===== src/rtl/fetch_unit.sv =====
// fetch_unit: PC generation, single-outstanding instruction fetch, and a small
// instruction queue feeding decode. Redirects flush the queue and discard any
// response that belongs to the pre-redirect path.
module fetch_unit #(
   parameter int             N        = 64,
   parameter int             DEPTH    = 4,
   parameter logic [N-1:0]   RESET_PC = '0
) (
   input  logic                       clk,
   input  logic                       reset,
   input  logic                       PCSrc_F,
   input  logic [N-1:0]               PCBranch_F,
   output logic                       imem_req,
   output logic [N-1:0]               imem_addr_F,
   input  logic                       imem_gnt,
   input  logic                       imem_rvalid,
   input  logic [31:0]                imem_rdata,
   output logic                       instr_valid_D,
   output logic [31:0]                instr_D,
   output logic [N-1:0]               pc_D,
   input  logic                       instr_ready_D,
   output logic [$clog2(DEPTH):0]     count
);

   localparam int PW = $clog2(DEPTH);
   localparam int CW = PW + 1;

   localparam logic [1:0] S_REQ  = 2'd0;
   localparam logic [1:0] S_WAIT = 2'd1;
   localparam logic [1:0] S_DROP = 2'd2;

   logic [1:0]    r_state;
   logic [N-1:0]  r_pc;
   logic [N-1:0]  r_pend_pc;
   logic [PW-1:0] r_wptr;
   logic [PW-1:0] r_rptr;
   logic [CW-1:0] r_count;
   logic [31:0]   r_q_instr [DEPTH];
   logic [N-1:0]  r_q_pc    [DEPTH];

   logic          w_fire;
   logic          w_push;
   logic          w_pop;
   logic [N-1:0]  w_tgt;

   // Word-align the redirect target (low two bits are dropped).
   assign w_tgt = PCBranch_F & ~N'(3);

   // Requests are held off during reset, on redirect, while a request is
   // outstanding, and when the queue has no free slot for the response.
   assign imem_req    = reset & (r_state == S_REQ) & ~PCSrc_F & (r_count < CW'(DEPTH));
   assign imem_addr_F = r_pc;
   assign w_fire      = imem_req & imem_gnt;
   assign w_push      = (r_state == S_WAIT) & imem_rvalid & ~PCSrc_F;
   assign w_pop       = instr_valid_D & instr_ready_D;

   assign instr_valid_D = (r_count != '0);
   assign instr_D       = r_q_instr[r_rptr];
   assign pc_D          = r_q_pc[r_rptr];
   assign count         = r_count;

   // PC, pending-PC and request FSM.
   always_ff @(posedge clk or negedge reset) begin
      if (!reset) begin
         r_state   <= S_REQ;
         r_pc      <= RESET_PC;
         r_pend_pc <= '0;
      end else begin
         if (PCSrc_F)
            r_pc <= w_tgt;
         else if (w_fire)
            r_pc <= r_pc + N'(4);
         if (w_fire)
            r_pend_pc <= r_pc;
         case (r_state)
            S_REQ:   if (w_fire) r_state <= S_WAIT;
            // A redirect with no response yet leaves a stale response in flight.
            S_WAIT:  if (imem_rvalid) r_state <= S_REQ;
                     else if (PCSrc_F) r_state <= S_DROP;
            S_DROP:  if (imem_rvalid) r_state <= S_REQ;
            default: r_state <= S_REQ;
         endcase
      end
   end

   // Queue pointers and occupancy; a redirect empties the queue outright.
   always_ff @(posedge clk or negedge reset) begin
      if (!reset) begin
         r_wptr  <= '0;
         r_rptr  <= '0;
         r_count <= '0;
      end else if (PCSrc_F) begin
         r_wptr  <= '0;
         r_rptr  <= '0;
         r_count <= '0;
      end else begin
         if (w_push) r_wptr <= r_wptr + PW'(1);
         if (w_pop)  r_rptr <= r_rptr + PW'(1);
         r_count <= r_count + CW'(w_push) - CW'(w_pop);
      end
   end

   // Queue storage; contents are only meaningful below the occupancy count.
   always_ff @(posedge clk) begin
      if (w_push) begin
         r_q_instr[r_wptr] <= imem_rdata;
         r_q_pc[r_wptr]    <= r_pend_pc;
      end
   end

endmodule


===== config.mk =====
export PLATFORM = ihp-sg13g2
export DESIGN_NAME = fetch_unit
export DESIGN_NICKNAME = d
export VERILOG_FILES = /design/src/rtl/fetch_unit.sv
export SDC_FILE = /design/constraint.sdc
export NUM_CORES = 1
export LEC_CHECK = 0
export BUFFER_PORTS_ARGS = -buffer_cell sg13g2_buf_4
export CORE_AREA = 20 20 284 287
export DETAILED_ROUTE_END_ITERATION = 12
export DIE_AREA = 0 0 304 307
export PLACE_DENSITY = 0.87
export SLEW_MARGIN = 20
export SYNTH_ARGS = -nofsm -noshare
export SYNTH_HDL_FRONTEND = slang
export SYNTH_SLANG_ARGS = --single-unit

===== constraint.sdc =====
create_clock -name clk -period 3.2 [get_ports clk]
set_input_delay 0.32 -clock clk [delete_from_list [all_inputs] [get_ports clk]]
set_output_delay 0.32 -clock clk [all_outputs]
set_load 0.02 [all_outputs]

# Word level (Yosys, flattened, before mapping)
# Memories as Yosys holds them, arrays and structs flattened.
# Cells that the tools add are included.
# op_classes
add_sub_neg	5
multipliers	0
n_div	0
order_cmp	1
eq_ne	5
n_shift	0
mux	14
bitwise	8
n_reduce_logical	6
# ops
cell	n
$mux 64	2
$add 64x3->64 const B	1
$mux 2	8
$and 1x1->1	7
$pmux 2 s3	1
$reduce_bool 2->1	3
$add 2x1->2 const B	2
$ne 2x2->1 const B	2
$add 3x1->3	1
$lt 3x3->1 const B	1
$mux 3	1
$ne 3x3->1 const B	1
$reduce_and 3->1	1
$reduce_bool 3->1	1
$sub 3x1->3	1
$eq 2x1->1 const B	1
$eq 2x2->1 const B	1
$logic_not 2->1	1
$mux 1	2
$not 1->1	1
# totals
regBits	137
latchBits	0
ram_bits	384
mem_bits_ro	0
inputBits	102
mem_count	2
# mem_list
memory	words	width	read_ports	rd_ports_with_merged_regs	wr	line	source
r_q_pc	4	64	1	0	1	39	logic [N-1:0] r_q_pc [DEPTH];
r_q_instr	4	32	1	0	1	38	logic [31:0] r_q_instr [DEPTH];

# Depth between registers and ports, before layout
# Gate-level depths: netlist of the first run.
# logic_depth
depth_word	7
ltp_mapped	10
mapped_depth_nobuf	5

# Worst setup path before layout of the first run
# No wires, ideal clock.
# synth_path
path_type	register -> register
startpoint	register r_pc[25] (netlist: imem_addr_F[25])
endpoint	register r_pc[57] (netlist: imem_addr_F[57])
setup_ns	0.119
t_arrival_ns	1.339
path_slack_ns	1.742
stages_incl_launch_ff	11
n_path_buf	5
synth_period_minus_slack_ns	1.458
cell_sequence	dfrbpq_1 buf_8 and4_1 buf_8 and4_1 buf_2 nand4_1 buf_4 buf_8 or4_1 nand3_1
# synth_between
elab_chain_cells	3
# synth_lines
element	line	source
start, declared	33	logic [N-1:0] r_pc;
start signal, assigned	70	r_pc <= w_tgt;
start signal, assigned	72	r_pc <= r_pc + N'(4);
$add 64x3->64	72	
$mux 64	71	else if (w_fire)
$mux 64	69	if (PCSrc_F)
# Every way passes these cells. The select of a mux whose other input is x is not followed.
# A chain may end at the register's enable or synchronous reset.

# Worst setup path after layout of the first run
# layout_path
startpoint	register r_state[1]
endpoint	memory r_q_instr[3][14]
# layout_between
elab_chain_cells	5
# layout_lines
element	line	source
start, declared	32	logic [1:0] r_state;
start signal, assigned	65	r_state <= S_REQ;
start signal, assigned	76	S_REQ: if (w_fire) r_state <= S_WAIT;
start signal, assigned	78	S_WAIT: if (imem_rvalid) r_state <= S_REQ;
$eq 2x1->1	54	assign w_push = (r_state == S_WAIT) & imem_rvalid & ~PCSrc_F;
$and 1x1->1 (2 in a row)	54	
$mux 1	105	if (w_push) begin
$mux 1 (implied by the code)	106	r_q_instr[r_wptr] <= imem_rdata;
end, declared	38	
# Every way passes these cells.

==> metrics.txt, run 1 <==
# TYPE chip_impl_metric gauge
chip_impl_info{name="timing.setup.critical_path_class",value="reg2reg"} 1
chip_impl_info{name="grt_setup_unrepaired",value="false"} 1
chip_impl_metric{name="numClockSinks",unit=""} 509
chip_impl_metric{name="totalWireLength",unit="um"} 82900
chip_impl_metric{name="leakagePower",unit="nW"} 1450
chip_impl_metric{name="worst-path-max-fanout",unit=""} 8
chip_impl_metric{name="count_of_unresolved_drc_violations_after_routing",unit=""} 0
chip_impl_metric{name="cts.reportedPaths.clkPinSlew",unit="ns"} 0.02
chip_impl_metric{name="power.density_cell_area",unit="mW/mm2"} 361
chip_impl_metric{name="max_cap_violations",unit=""} 0
chip_impl_info{name="hp-class",value="in2reg"} 1
chip_impl_metric{name="grt_start_max_net_pins",unit=""} 17
chip_impl_metric{name="cts_buffer_depth",unit=""} 3
chip_impl_metric{name="fraction_of_the_yosys_area_taken_by_sequential_cells",unit=""} 0.574
chip_impl_metric{name="route.vias.total",unit=""} 15351
chip_impl_metric{name="final_cell_count_no_fill",unit=""} 2404
chip_impl_metric{name="first_pass_grt_wire_length",unit="um"} 124000
chip_impl_metric{name="yosysUniqueCellTypes",unit=""} 31
chip_impl_metric{name="post-place-cells",unit=""} 2322
chip_impl_metric{name="ant_diodes",unit=""} 0
chip_impl_metric{name="tap_cells",unit=""} 0
chip_impl_info{name="path_cells",value="nand3b_1, buf_1, nor4_1, buf_4, buf_1, buf_1, mux2_1"} 1
chip_impl_metric{name="totalPowerFinal",unit="W"} 0.0189
chip_impl_info{name="timing.critical_path.mode_cell",value="sg13g2_buf_1"} 1
chip_impl_metric{name="critPathMaxStageDelay",unit="ns"} 0.46
chip_impl_metric{name="fin_setup_tns",unit="ns"} 0
chip_impl_metric{name="final_min_period_over_clock_period",unit=""} 0.710
chip_impl_metric{name="mean_cell_area_of_the_mapped_netlist",unit="um2"} 24.8
chip_impl_metric{name="clock_buffer_count_from_cts",unit=""} 81
chip_impl_metric{name="max_fanout_violation_count",unit=""} 1
chip_impl_metric{name="num-fill-cells",unit=""} 2467
chip_impl_metric{name="postSynthRegisterBits",unit=""} 509
chip_impl_metric{name="power.ir.vdd_worst",unit="uV"} 6240
chip_impl_metric{name="drive_gt1_frac",unit=""} 0.146
chip_impl_metric{name="htreeDepth",unit=""} 4
chip_impl_metric{name="min_path_cells",unit=""} 2
chip_impl_metric{name="groute.usage.overall",unit=""} 0.114
chip_impl_info{name="cts_tree",value="built"} 1
chip_impl_metric{name="clk_latency",unit="ns"} 0.40
chip_impl_metric{name="die_w",unit="um"} 304
chip_impl_metric{name="die_area",unit="mm2"} 0.0933
chip_impl_metric{name="critical_path_required",unit="ns"} 3.48
chip_impl_metric{name="firstDrtPassIters",unit=""} 5
chip_impl_metric{name="drt-metal2-wl",unit="um"} 45500
chip_impl_metric{name="clock-skew-final",unit="ns"} 0.00688
chip_impl_metric{name="post-route-util",unit=""} 0.764
chip_impl_metric{name="cts-resized-gates",unit=""} 0
chip_impl_metric{name="die_height",unit="um"} 307
chip_impl_info{name="crit_path_start_kind",value="flop"} 1
chip_impl_metric{name="final-max-slew-violation-count",unit=""} 0
chip_impl_metric{name="num_rows",unit=""} 69
chip_impl_metric{name="synth_warnings",unit=""} 1
chip_impl_metric{name="drtAntennaViolNets",unit=""} 0
chip_impl_metric{name="worst_pin_slew",unit="ns"} 0.642
chip_impl_metric{name="timing.slew.headroom",unit=""} 0.744
chip_impl_metric{name="area_delta_synth_final",unit="%"} 20.9
chip_impl_metric{name="dp.final_hpwl",unit="um"} 63500
chip_impl_info{name="critical_path.endpoint_type",value="flop"} 1
chip_impl_metric{name="dr_iter_0_viols",unit=""} 936
chip_impl_metric{name="io_pins",unit=""} 267
chip_impl_metric{name="post_cts_hold_buffer_count",unit=""} 0
chip_impl_metric{name="grt_antenna_before_repair",unit=""} 0
chip_impl_metric{name="synth_cells",unit=""} 1754
chip_impl_info{name="top_layer_used",value="Metal5"} 1
chip_impl_metric{name="combined_area_of_all_synthesized_cells",unit="mm2"} 0.0434
chip_impl_metric{name="initial_utilization",unit=""} 0.632
chip_impl_info{name="violations",value="fanout limit"} 1
chip_impl_metric{name="hold_viol",unit=""} 0
chip_impl_metric{name="layout.nets",unit=""} 2507
chip_impl_metric{name="globalRouteOverflowTotal",unit=""} 0
chip_impl_metric{name="core_area",unit="mm2"} 0.0687
chip_impl_metric{name="setup_viol_count_final",unit=""} 0
chip_impl_metric{name="final_cell_area",unit="mm2"} 0.0525
chip_impl_metric{name="dr_wl_metal4",unit="um"} 2910
chip_impl_metric{name="timing.fmax",unit="GHz"} 0.440
chip_impl_metric{name="worst-endpoint-arrival",unit="ns"} 2.55
chip_impl_metric{name="rr_worst_depth",unit=""} 7
chip_impl_metric{name="min_cycle_time_layout",unit="ns"} 2.27
chip_impl_metric{name="metal3_wirelength_from_detailed_routing",unit="um"} 34400
chip_impl_metric{name="io_buffers",unit=""} 260
chip_impl_info{name="cts_root_buf",value="sg13g2_buf_8"} 1
chip_impl_metric{name="detail_route.wl_per_cell",unit="um"} 34.5
chip_impl_metric{name="routabilityCongestion",unit=""} 0.570
chip_impl_metric{name="detailed_place.area",unit="mm2"} 0.0488
chip_impl_info{name="outcome",value="finished, violations left"} 1
chip_impl_metric{name="grt_pass1_vias",unit=""} 16184
chip_impl_info{name="crit_slowest_cell",value="sg13g2_nor4_1"} 1
chip_impl_metric{name="avgViaCountPerCell",unit=""} 6.39
chip_impl_metric{name="cts_setup_buffers",unit=""} 0
final cells by class:
cell class / instances / area [um2] / area share
repair buffers: 438 / 5090 / 0.0969
clock buffers: 82 / 3680 / 0.0700
inverters: 15 / 81.6 / 0.00156
flip-flops and latches: 509 / 24900 / 0.475
multi-input cells: 980 / 16000 / 0.304
tie cells: 380 / 2760 / 0.0525
where the power goes:
part	internal [W]	switching, W
registers	0.00966	0.000466
clock network	0.00368	0.00185
logic	0.00194	0.00134
per-stage QoR:
stage / hold WS (ns) / setup slack [ns]
2_1_floorplan: 0.299 / 1.74
3_3_place_gp: 0.308 / 0.899
3_5_place_dp: 0.309 / 0.790
4_1_cts: 0.0306 / 0.925
5_1_grt: 0.0251 / 0.816
6_report: 0.0588 / 0.927
worst paths after layout:
kind	from	end	slack [ns]
setup / recovery	r_state[1]	r_q_instr[3][14]	0.93
hold / removal	imem_rvalid	r_state[1]	0.06
setup reg to reg	r_state[1]	r_q_instr[3][14]	0.93
hold reg to reg	r_q_pc[2][47]	r_q_pc[2][47]	0.31
max in group asynchronous	reset	r_pend_pc[39]	1.38
min in group asynchronous	reset	r_pend_pc[18]	0.42
worst max-delay path, delay by kind of cell, from the launching register on:
family / cells / cell delay [ns]
buf+inv: 4 / 1.06
mux: 1 / 0.23
simple gates: 2 / 0.65
flops: 1 / 0.20
state kept, by name, summed over array words and instances, names as in the netlist:
| signal | cells |
|---|---|
| count | 3 |
| r_q_instr | 128 |
| r_rptr | 2 |
| r_pend_pc | 62 |
| r_wptr | 2 |
| r_state | 2 |
| imem_addr_F | 62 |
| r_q_pc | 248 |
synth_stat cells:
cell type | number | area, um2
sg13g2_tielo | 1 | 7.26
sg13g2_o21ai_1 | 65 | 590
sg13g2_buf_2 | 61 | 553
sg13g2_nand2b_1 | 1 | 9.07
sg13g2_nor4_2 | 5 | 109
sg13g2_nor4_1 | 15 | 163
sg13g2_nor3_1 | 11 | 99.8
sg13g2_mux4_1 | 94 | 3580
sg13g2_or4_1 | 28 | 406
sg13g2_nand3b_1 | 1 | 12.7
sg13g2_or3_1 | 5 | 63.5
sg13g2_buf_1 | 141 | 1020
sg13g2_xor2_1 | 14 | 203
sg13g2_nand2_1 | 85 | 617
sg13g2_nor2_1 | 19 | 138
sg13g2_xnor2_1 | 18 | 261
sg13g2_and3_1 | 7 | 88.9
sg13g2_tiehi | 1 | 7.26
sg13g2_a22oi_1 | 8 | 86.8
sg13g2_dfrbpq_1 | 509 | 24900
sg13g2_buf_4 | 26 | 377
sg13g2_nor2b_1 | 34 | 308
sg13g2_or2_1 | 3 | 27.2
sg13g2_inv_1 | 15 | 81.6
sg13g2_and4_1 | 14 | 203
sg13g2_nand4_1 | 29 | 316
sg13g2_buf_8 | 20 | 472
sg13g2_mux2_1 | 433 | 7860
sg13g2_and2_1 | 19 | 172
sg13g2_a21oi_1 | 6 | 54.4
sg13g2_nand3_1 | 66 | 599
logic make-up (layout without fill, tap and decap cells):
| family | after synthesis | in the layout | share of synthesized area |
|---|---|---|---|
| AO/OA/AOI/OAI | 79 | 79 | 0.0168 |
| XOR/XNOR | 32 | 32 | 0.0107 |
| buffers and inverters | 263 | 535 | 0.0577 |
| flip-flops | 509 | 509 | 0.574 |
| multiplexers | 527 | 527 | 0.263 |
| other | 2 | 380 | 0.000334 |
| AND/OR/NAND/NOR | 342 | 342 | 0.0768 |
cells in the final DEF (no fill, tap or decap), drive strengths merged, types with 8 or more instances in the layout:
master	synthesis	final
xor2	14	14
dfrbpq	509	509
nor4	20	20
o21ai	65	65
and4	14	14
nand4	29	29
or4	28	28
tiehi	1	376
a22oi	8	8
nor2	19	19
and2	19	19
inv	15	15
buf	248	520
nor2b	34	34
nand2	85	85
mux2	433	433
nand3	66	66
nor3	11	11
xnor2	18	18
mux4	94	94
metal layers:
layer,up-vias,track usage
Metal1,7684,-
Metal2,7258,0.298
Metal3,403,0.170
Metal4,6,0.00317
Metal5,-,0
(Power assumes the default switching activity.)
==> run 2, diff against run 1 <==
ABC_AREA = 1   (was default)
CORE_AREA = 20 20 304 307   (was 20 20 284 287)
DIE_AREA = 0 0 324 327   (was 0 0 304 307)
PLACE_DENSITY = 0.78   (was 0.87)
clock period = 1.9 ns   (was 3.2 ns; I/O delays follow)
==> run 2 against run 1 <==
Against the previous run: the flow finishes with violations (fanout limit, setup timing); fmax shrank 18%; area after synthesis shrank 2.3%; via count grew 38%; first-iteration DRC count grew 23%; die area grew 14%; power grew 94%; flip-flop and latch count is the same; largest power group unchanged; highest routed layer unchanged.
==> metrics.txt, run 2 <==
# TYPE chip_impl_metric gauge
chip_impl_info{name="outcome",value="finished, violations left"} 1
chip_impl_info{name="violations",value="fanout limit, setup timing"} 1
chip_impl_metric{name="rr_worst_depth",unit=""} 21
chip_impl_info{name="reg.largest.list",value="r_q_pc: 248 flops, r_q_instr: 128 flops"} 1
chip_impl_metric{name="timing.slew.headroom",unit=""} 0.890
chip_impl_metric{name="avgViaCountPerCell",unit=""} 5.89
chip_impl_metric{name="globalRouteOverflowTotal",unit=""} 0
chip_impl_metric{name="io_buffers",unit=""} 260
chip_impl_metric{name="totalPowerFinal",unit="W"} 0.0367
chip_impl_metric{name="first_pass_grt_wire_length",unit="um"} 144000
chip_impl_metric{name="num_rows",unit=""} 75
chip_impl_metric{name="postSynthRegisterBits",unit=""} 509
chip_impl_info{name="cts_root_buf",value="sg13g2_buf_16"} 1
chip_impl_metric{name="dp.final_hpwl",unit="um"} 71400
chip_impl_metric{name="net-switching-power",unit="W"} 0.00909
chip_impl_metric{name="final_cell_area",unit="mm2"} 0.0547
chip_impl_info{name="cts_tree",value="built"} 1
chip_impl_metric{name="power.ir.vdd_worst",unit="uV"} 30700
chip_impl_metric{name="routabilityCongestion",unit=""} 0.561
chip_impl_metric{name="drt-metal2-wl",unit="um"} 47700
chip_impl_info{name="worstHoldEndpoint",value="imem_addr_F[17]"} 1
chip_impl_metric{name="die_height",unit="um"} 327
chip_impl_metric{name="synth_cells",unit=""} 2617
chip_impl_metric{name="clock_buffer_count_from_cts",unit=""} 81
chip_impl_metric{name="synth_warnings",unit=""} 1
chip_impl_metric{name="clock-skew-final",unit="ns"} 0.00680
chip_impl_info{name="yosys.cell_count.top_type",value="sg13g2_nand2_1"} 1
chip_impl_metric{name="core_area",unit="mm2"} 0.0804
chip_impl_metric{name="grt_antenna_before_repair",unit=""} 0
chip_impl_metric{name="timing.fmax",unit="GHz"} 0.363
chip_impl_metric{name="area_delta_synth_final",unit="%"} 28.9
chip_impl_metric{name="relative_contribution_of_sequential_cells_to_total_power",unit=""} 0.526
chip_impl_metric{name="reg2reg_setup_slack",unit="ns"} -0.86
chip_impl_metric{name="grt_pass1_vias",unit=""} 21271
chip_impl_info{name="reg_to_reg_start",value="imem_addr_F[3]"} 1
chip_impl_metric{name="route.vias.total",unit=""} 21125
chip_impl_metric{name="initial_utilization",unit=""} 0.528
chip_impl_metric{name="grt_start_max_net_pins",unit=""} 17
chip_impl_metric{name="synth_top_cell_area_share",unit=""} 0.588
chip_impl_metric{name="worst-endpoint-arrival",unit="ns"} 2.94
chip_impl_metric{name="metal3_wirelength_from_detailed_routing",unit="um"} 41700
chip_impl_metric{name="cts_buffer_depth",unit=""} 3
chip_impl_info{name="synth_top_cells_by_count",value="sg13g2_nand2_1 (685), sg13g2_dfrbpq_1 (509), sg13g2_o21ai_1 (485)"} 1
chip_impl_metric{name="clk_latency",unit="ns"} 0.31
chip_impl_metric{name="fin_setup_tns",unit="ns"} -20.79
chip_impl_info{name="critical_path.endpoint_type",value="flop"} 1
chip_impl_metric{name="final.hold.worst_slack",unit="ns"} 0.0762
chip_impl_metric{name="worst-path-max-fanout",unit=""} 4
chip_impl_metric{name="dr_iter_0_viols",unit=""} 1151
chip_impl_metric{name="power.density_cell_area",unit="mW/mm2"} 670
chip_impl_metric{name="groute.usage.overall",unit=""} 0.112
chip_impl_metric{name="die_area",unit="mm2"} 0.106
chip_impl_info{name="largest_register",value="r_q_pc"} 1
chip_impl_metric{name="num-fill-cells",unit=""} 3681
chip_impl_metric{name="drive_gt1_frac",unit=""} 0.128
chip_impl_metric{name="numClockSinks",unit=""} 509
chip_impl_metric{name="max_fanout_violation_count",unit=""} 1
chip_impl_metric{name="switching_share",unit=""} 0.248
chip_impl_metric{name="hold_viol",unit=""} 0
chip_impl_metric{name="cts.reportedPaths.clkPinSlew",unit="ns"} 0.03
chip_impl_info{name="yosys-top-cells-area",value="sg13g2_dfrbpq_1 (59%), sg13g2_nand2_1 (12%), sg13g2_o21ai_1 (10%)"} 1
chip_impl_metric{name="placement.setup.worst_slack",unit="ns"} -0.702
chip_impl_metric{name="comb_power_share",unit=""} 0.219
chip_impl_metric{name="final-max-slew-violation-count",unit=""} 0
chip_impl_metric{name="detail_route.wl_per_cell",unit="um"} 26.2
chip_impl_metric{name="combined_area_of_all_synthesized_cells",unit="mm2"} 0.0424
chip_impl_info{name="yosysTopAreaCell",value="sg13g2_dfrbpq_1"} 1
chip_impl_metric{name="detailed_place.area",unit="mm2"} 0.0503
chip_impl_metric{name="htreeDepth",unit=""} 4
chip_impl_metric{name="setup_viol_count_final",unit=""} 40
chip_impl_metric{name="critical_path_required",unit="ns"} 2.09
chip_impl_metric{name="firstDrtPassIters",unit=""} 5
chip_impl_info{name="predominant_post_synthesis_flop_cell",value="sg13g2_dfrbpq_1"} 1
chip_impl_metric{name="clock_power_share",unit=""} 0.256
chip_impl_info{name="hp-class",value="in2reg"} 1
chip_impl_metric{name="yosysUniqueCellTypes",unit=""} 29
chip_impl_metric{name="min_cycle_time_layout",unit="ns"} 2.76
chip_impl_metric{name="largest_register_ffs",unit=""} 248
chip_impl_metric{name="mean_cell_area_of_the_mapped_netlist",unit="um2"} 16.2
chip_impl_metric{name="layout.nets",unit=""} 3687
chip_impl_metric{name="max_cap_violations",unit=""} 0
chip_impl_metric{name="ant_diodes",unit=""} 0
chip_impl_metric{name="io_pins",unit=""} 267
chip_impl_metric{name="dr_wl_metal4",unit="um"} 4400
chip_impl_info{name="grt_setup_unrepaired",value="true"} 1
chip_impl_metric{name="die_w",unit="um"} 324
chip_impl_metric{name="drtAntennaViolNets",unit=""} 0
chip_impl_metric{name="final_critical_path_setup_slack",unit="ns"} -0.858
chip_impl_metric{name="count_of_unresolved_drc_violations_after_routing",unit=""} 0
chip_impl_metric{name="internal_dissipation",unit="W"} 0.0276
chip_impl_info{name="most-common-layout-cells",value="sg13g2_nand2_1 (679), sg13g2_dfrbpq_1 (503), sg13g2_o21ai_1 (485)"} 1
chip_impl_info{name="crit_path_start_kind",value="flop"} 1
chip_impl_metric{name="final_min_period_over_clock_period",unit=""} 1.45
chip_impl_info{name="timing.setup.critical_path_class",value="reg2reg"} 1
chip_impl_info{name="layout_commonest_cell",value="sg13g2_nand2_1"} 1
chip_impl_metric{name="totalWireLength",unit="um"} 93800
chip_impl_metric{name="worst_pin_slew",unit="ns"} 0.276
chip_impl_info{name="worst_hold_startpoint",value="PCBranch_F[17]"} 1
chip_impl_info{name="crit-reg2reg-capture",value="imem_addr_F[63]"} 1
chip_impl_metric{name="leakagePower",unit="nW"} 2000
chip_impl_metric{name="min_path_cells",unit=""} 2
chip_impl_metric{name="fraction_of_the_yosys_area_taken_by_sequential_cells",unit=""} 0.588
chip_impl_metric{name="tap_cells",unit=""} 0
-- run 2: cell type report --
| type | instances | area (um2) | share of cell area |
|---|---|---|---|
| inverters | 187 | 1030 | 0.0188 |
| repair buffers | 726 | 7500 | 0.137 |
| flip-flops and latches | 509 | 24900 | 0.456 |
| multi-input cells | 1700 | 14800 | 0.270 |
| clock buffers | 82 | 3700 | 0.0676 |
| tie cells | 380 | 2760 | 0.0504 |
-- run 2: stage by stage --
| stage | utilization | cells |
|---|---|---|
| 5_1_grt | 0.680 | 3584 |
| 6_report | 0.680 | 3584 |
| 3_3_place_gp | 0.625 | 3435 |
| 3_5_place_dp | 0.625 | 3435 |
| 2_1_floorplan | - | 2995 |
| 4_1_cts | 0.677 | 3577 |
-- run 2: layer usage --
metal	share of wire	global-route usage
Metal2	0.51	0.276
Metal3	0.44	0.180
Metal4	0.047	0.00327
Metal5	0.00032	0
-- run 2: kinds of logic (layout without fill, tap and decap cells) --
logic type	after synthesis	after routing	share of synthesized area
compound gates	855	855	0.189
other cells	2	380	0.000342
simple gates	811	811	0.145
buf+inv	406	995	0.0659
flops	509	509	0.588
xor+xnor	34	34	0.0116
-- run 2: what timing repair did --
| item | in CTS | in global routing |
|---|---|---|
| resized for setup | 17 | 39 |
| cloned | 0 | 0 |
| pin swaps | 21 | 32 |
| hold buffers | 0 | 0 |
| setup buffers | 69 | 43 |
| setup endpoints to repair | 49 | 93 |
-- run 2: worst max-delay path by stage --
| stage | startpoint | end | slack [ns] | cells after the start |
|---|---|---|---|---|
| floorplan | imem_addr_F[3] | imem_addr_F[55] | -0.56 | 19 |
| global placement | imem_addr_F[3] | imem_addr_F[59] | -0.54 | 16 |
| CTS | imem_addr_F[3] | imem_addr_F[56] | -0.55 | 17 |
| detailed placement | imem_addr_F[3] | imem_addr_F[56] | -0.70 | 16 |
| finish | imem_addr_F[3] | imem_addr_F[63] | -0.86 | 21 |
| global route | imem_addr_F[4] | imem_addr_F[63] | -1.06 | 21 |
-- run 2: worst max-delay path: stages, from the launching register on --
cell and delay (ns):
sg13g2_dfrbpq_2 0.21, sg13g2_buf_8 0.08, sg13g2_nand3_1 0.10, sg13g2_buf_2 0.11
sg13g2_nor3_2 0.11, sg13g2_nand4_1 0.19, sg13g2_buf_2 0.15, sg13g2_nor3_2 0.09
sg13g2_nand4_1 0.16, sg13g2_nor3_2 0.11, sg13g2_nand4_1 0.11, sg13g2_buf_2 0.11
sg13g2_nor3_2 0.09, sg13g2_nand4_1 0.17, sg13g2_nor3_2 0.13, sg13g2_nand4_1 0.14
sg13g2_buf_4 0.12, sg13g2_buf_1 0.07, sg13g2_nor3_2 0.11, sg13g2_nand3_1 0.13
sg13g2_nand2_1 0.06, sg13g2_nand3_1 0.06
-- run 2: power by group through the flow --
stage	clock (W)	sequential (W)	combinational, W
after floorplan	0	0.0190	0.00422
after global placement	0	0.0193	0.00776
after detailed placement	0	0.0194	0.00795
after CTS	0.00940	0.0193	0.00806
after global routing	0.00976	0.0195	0.00886
final	0.00937	0.0193	0.00802
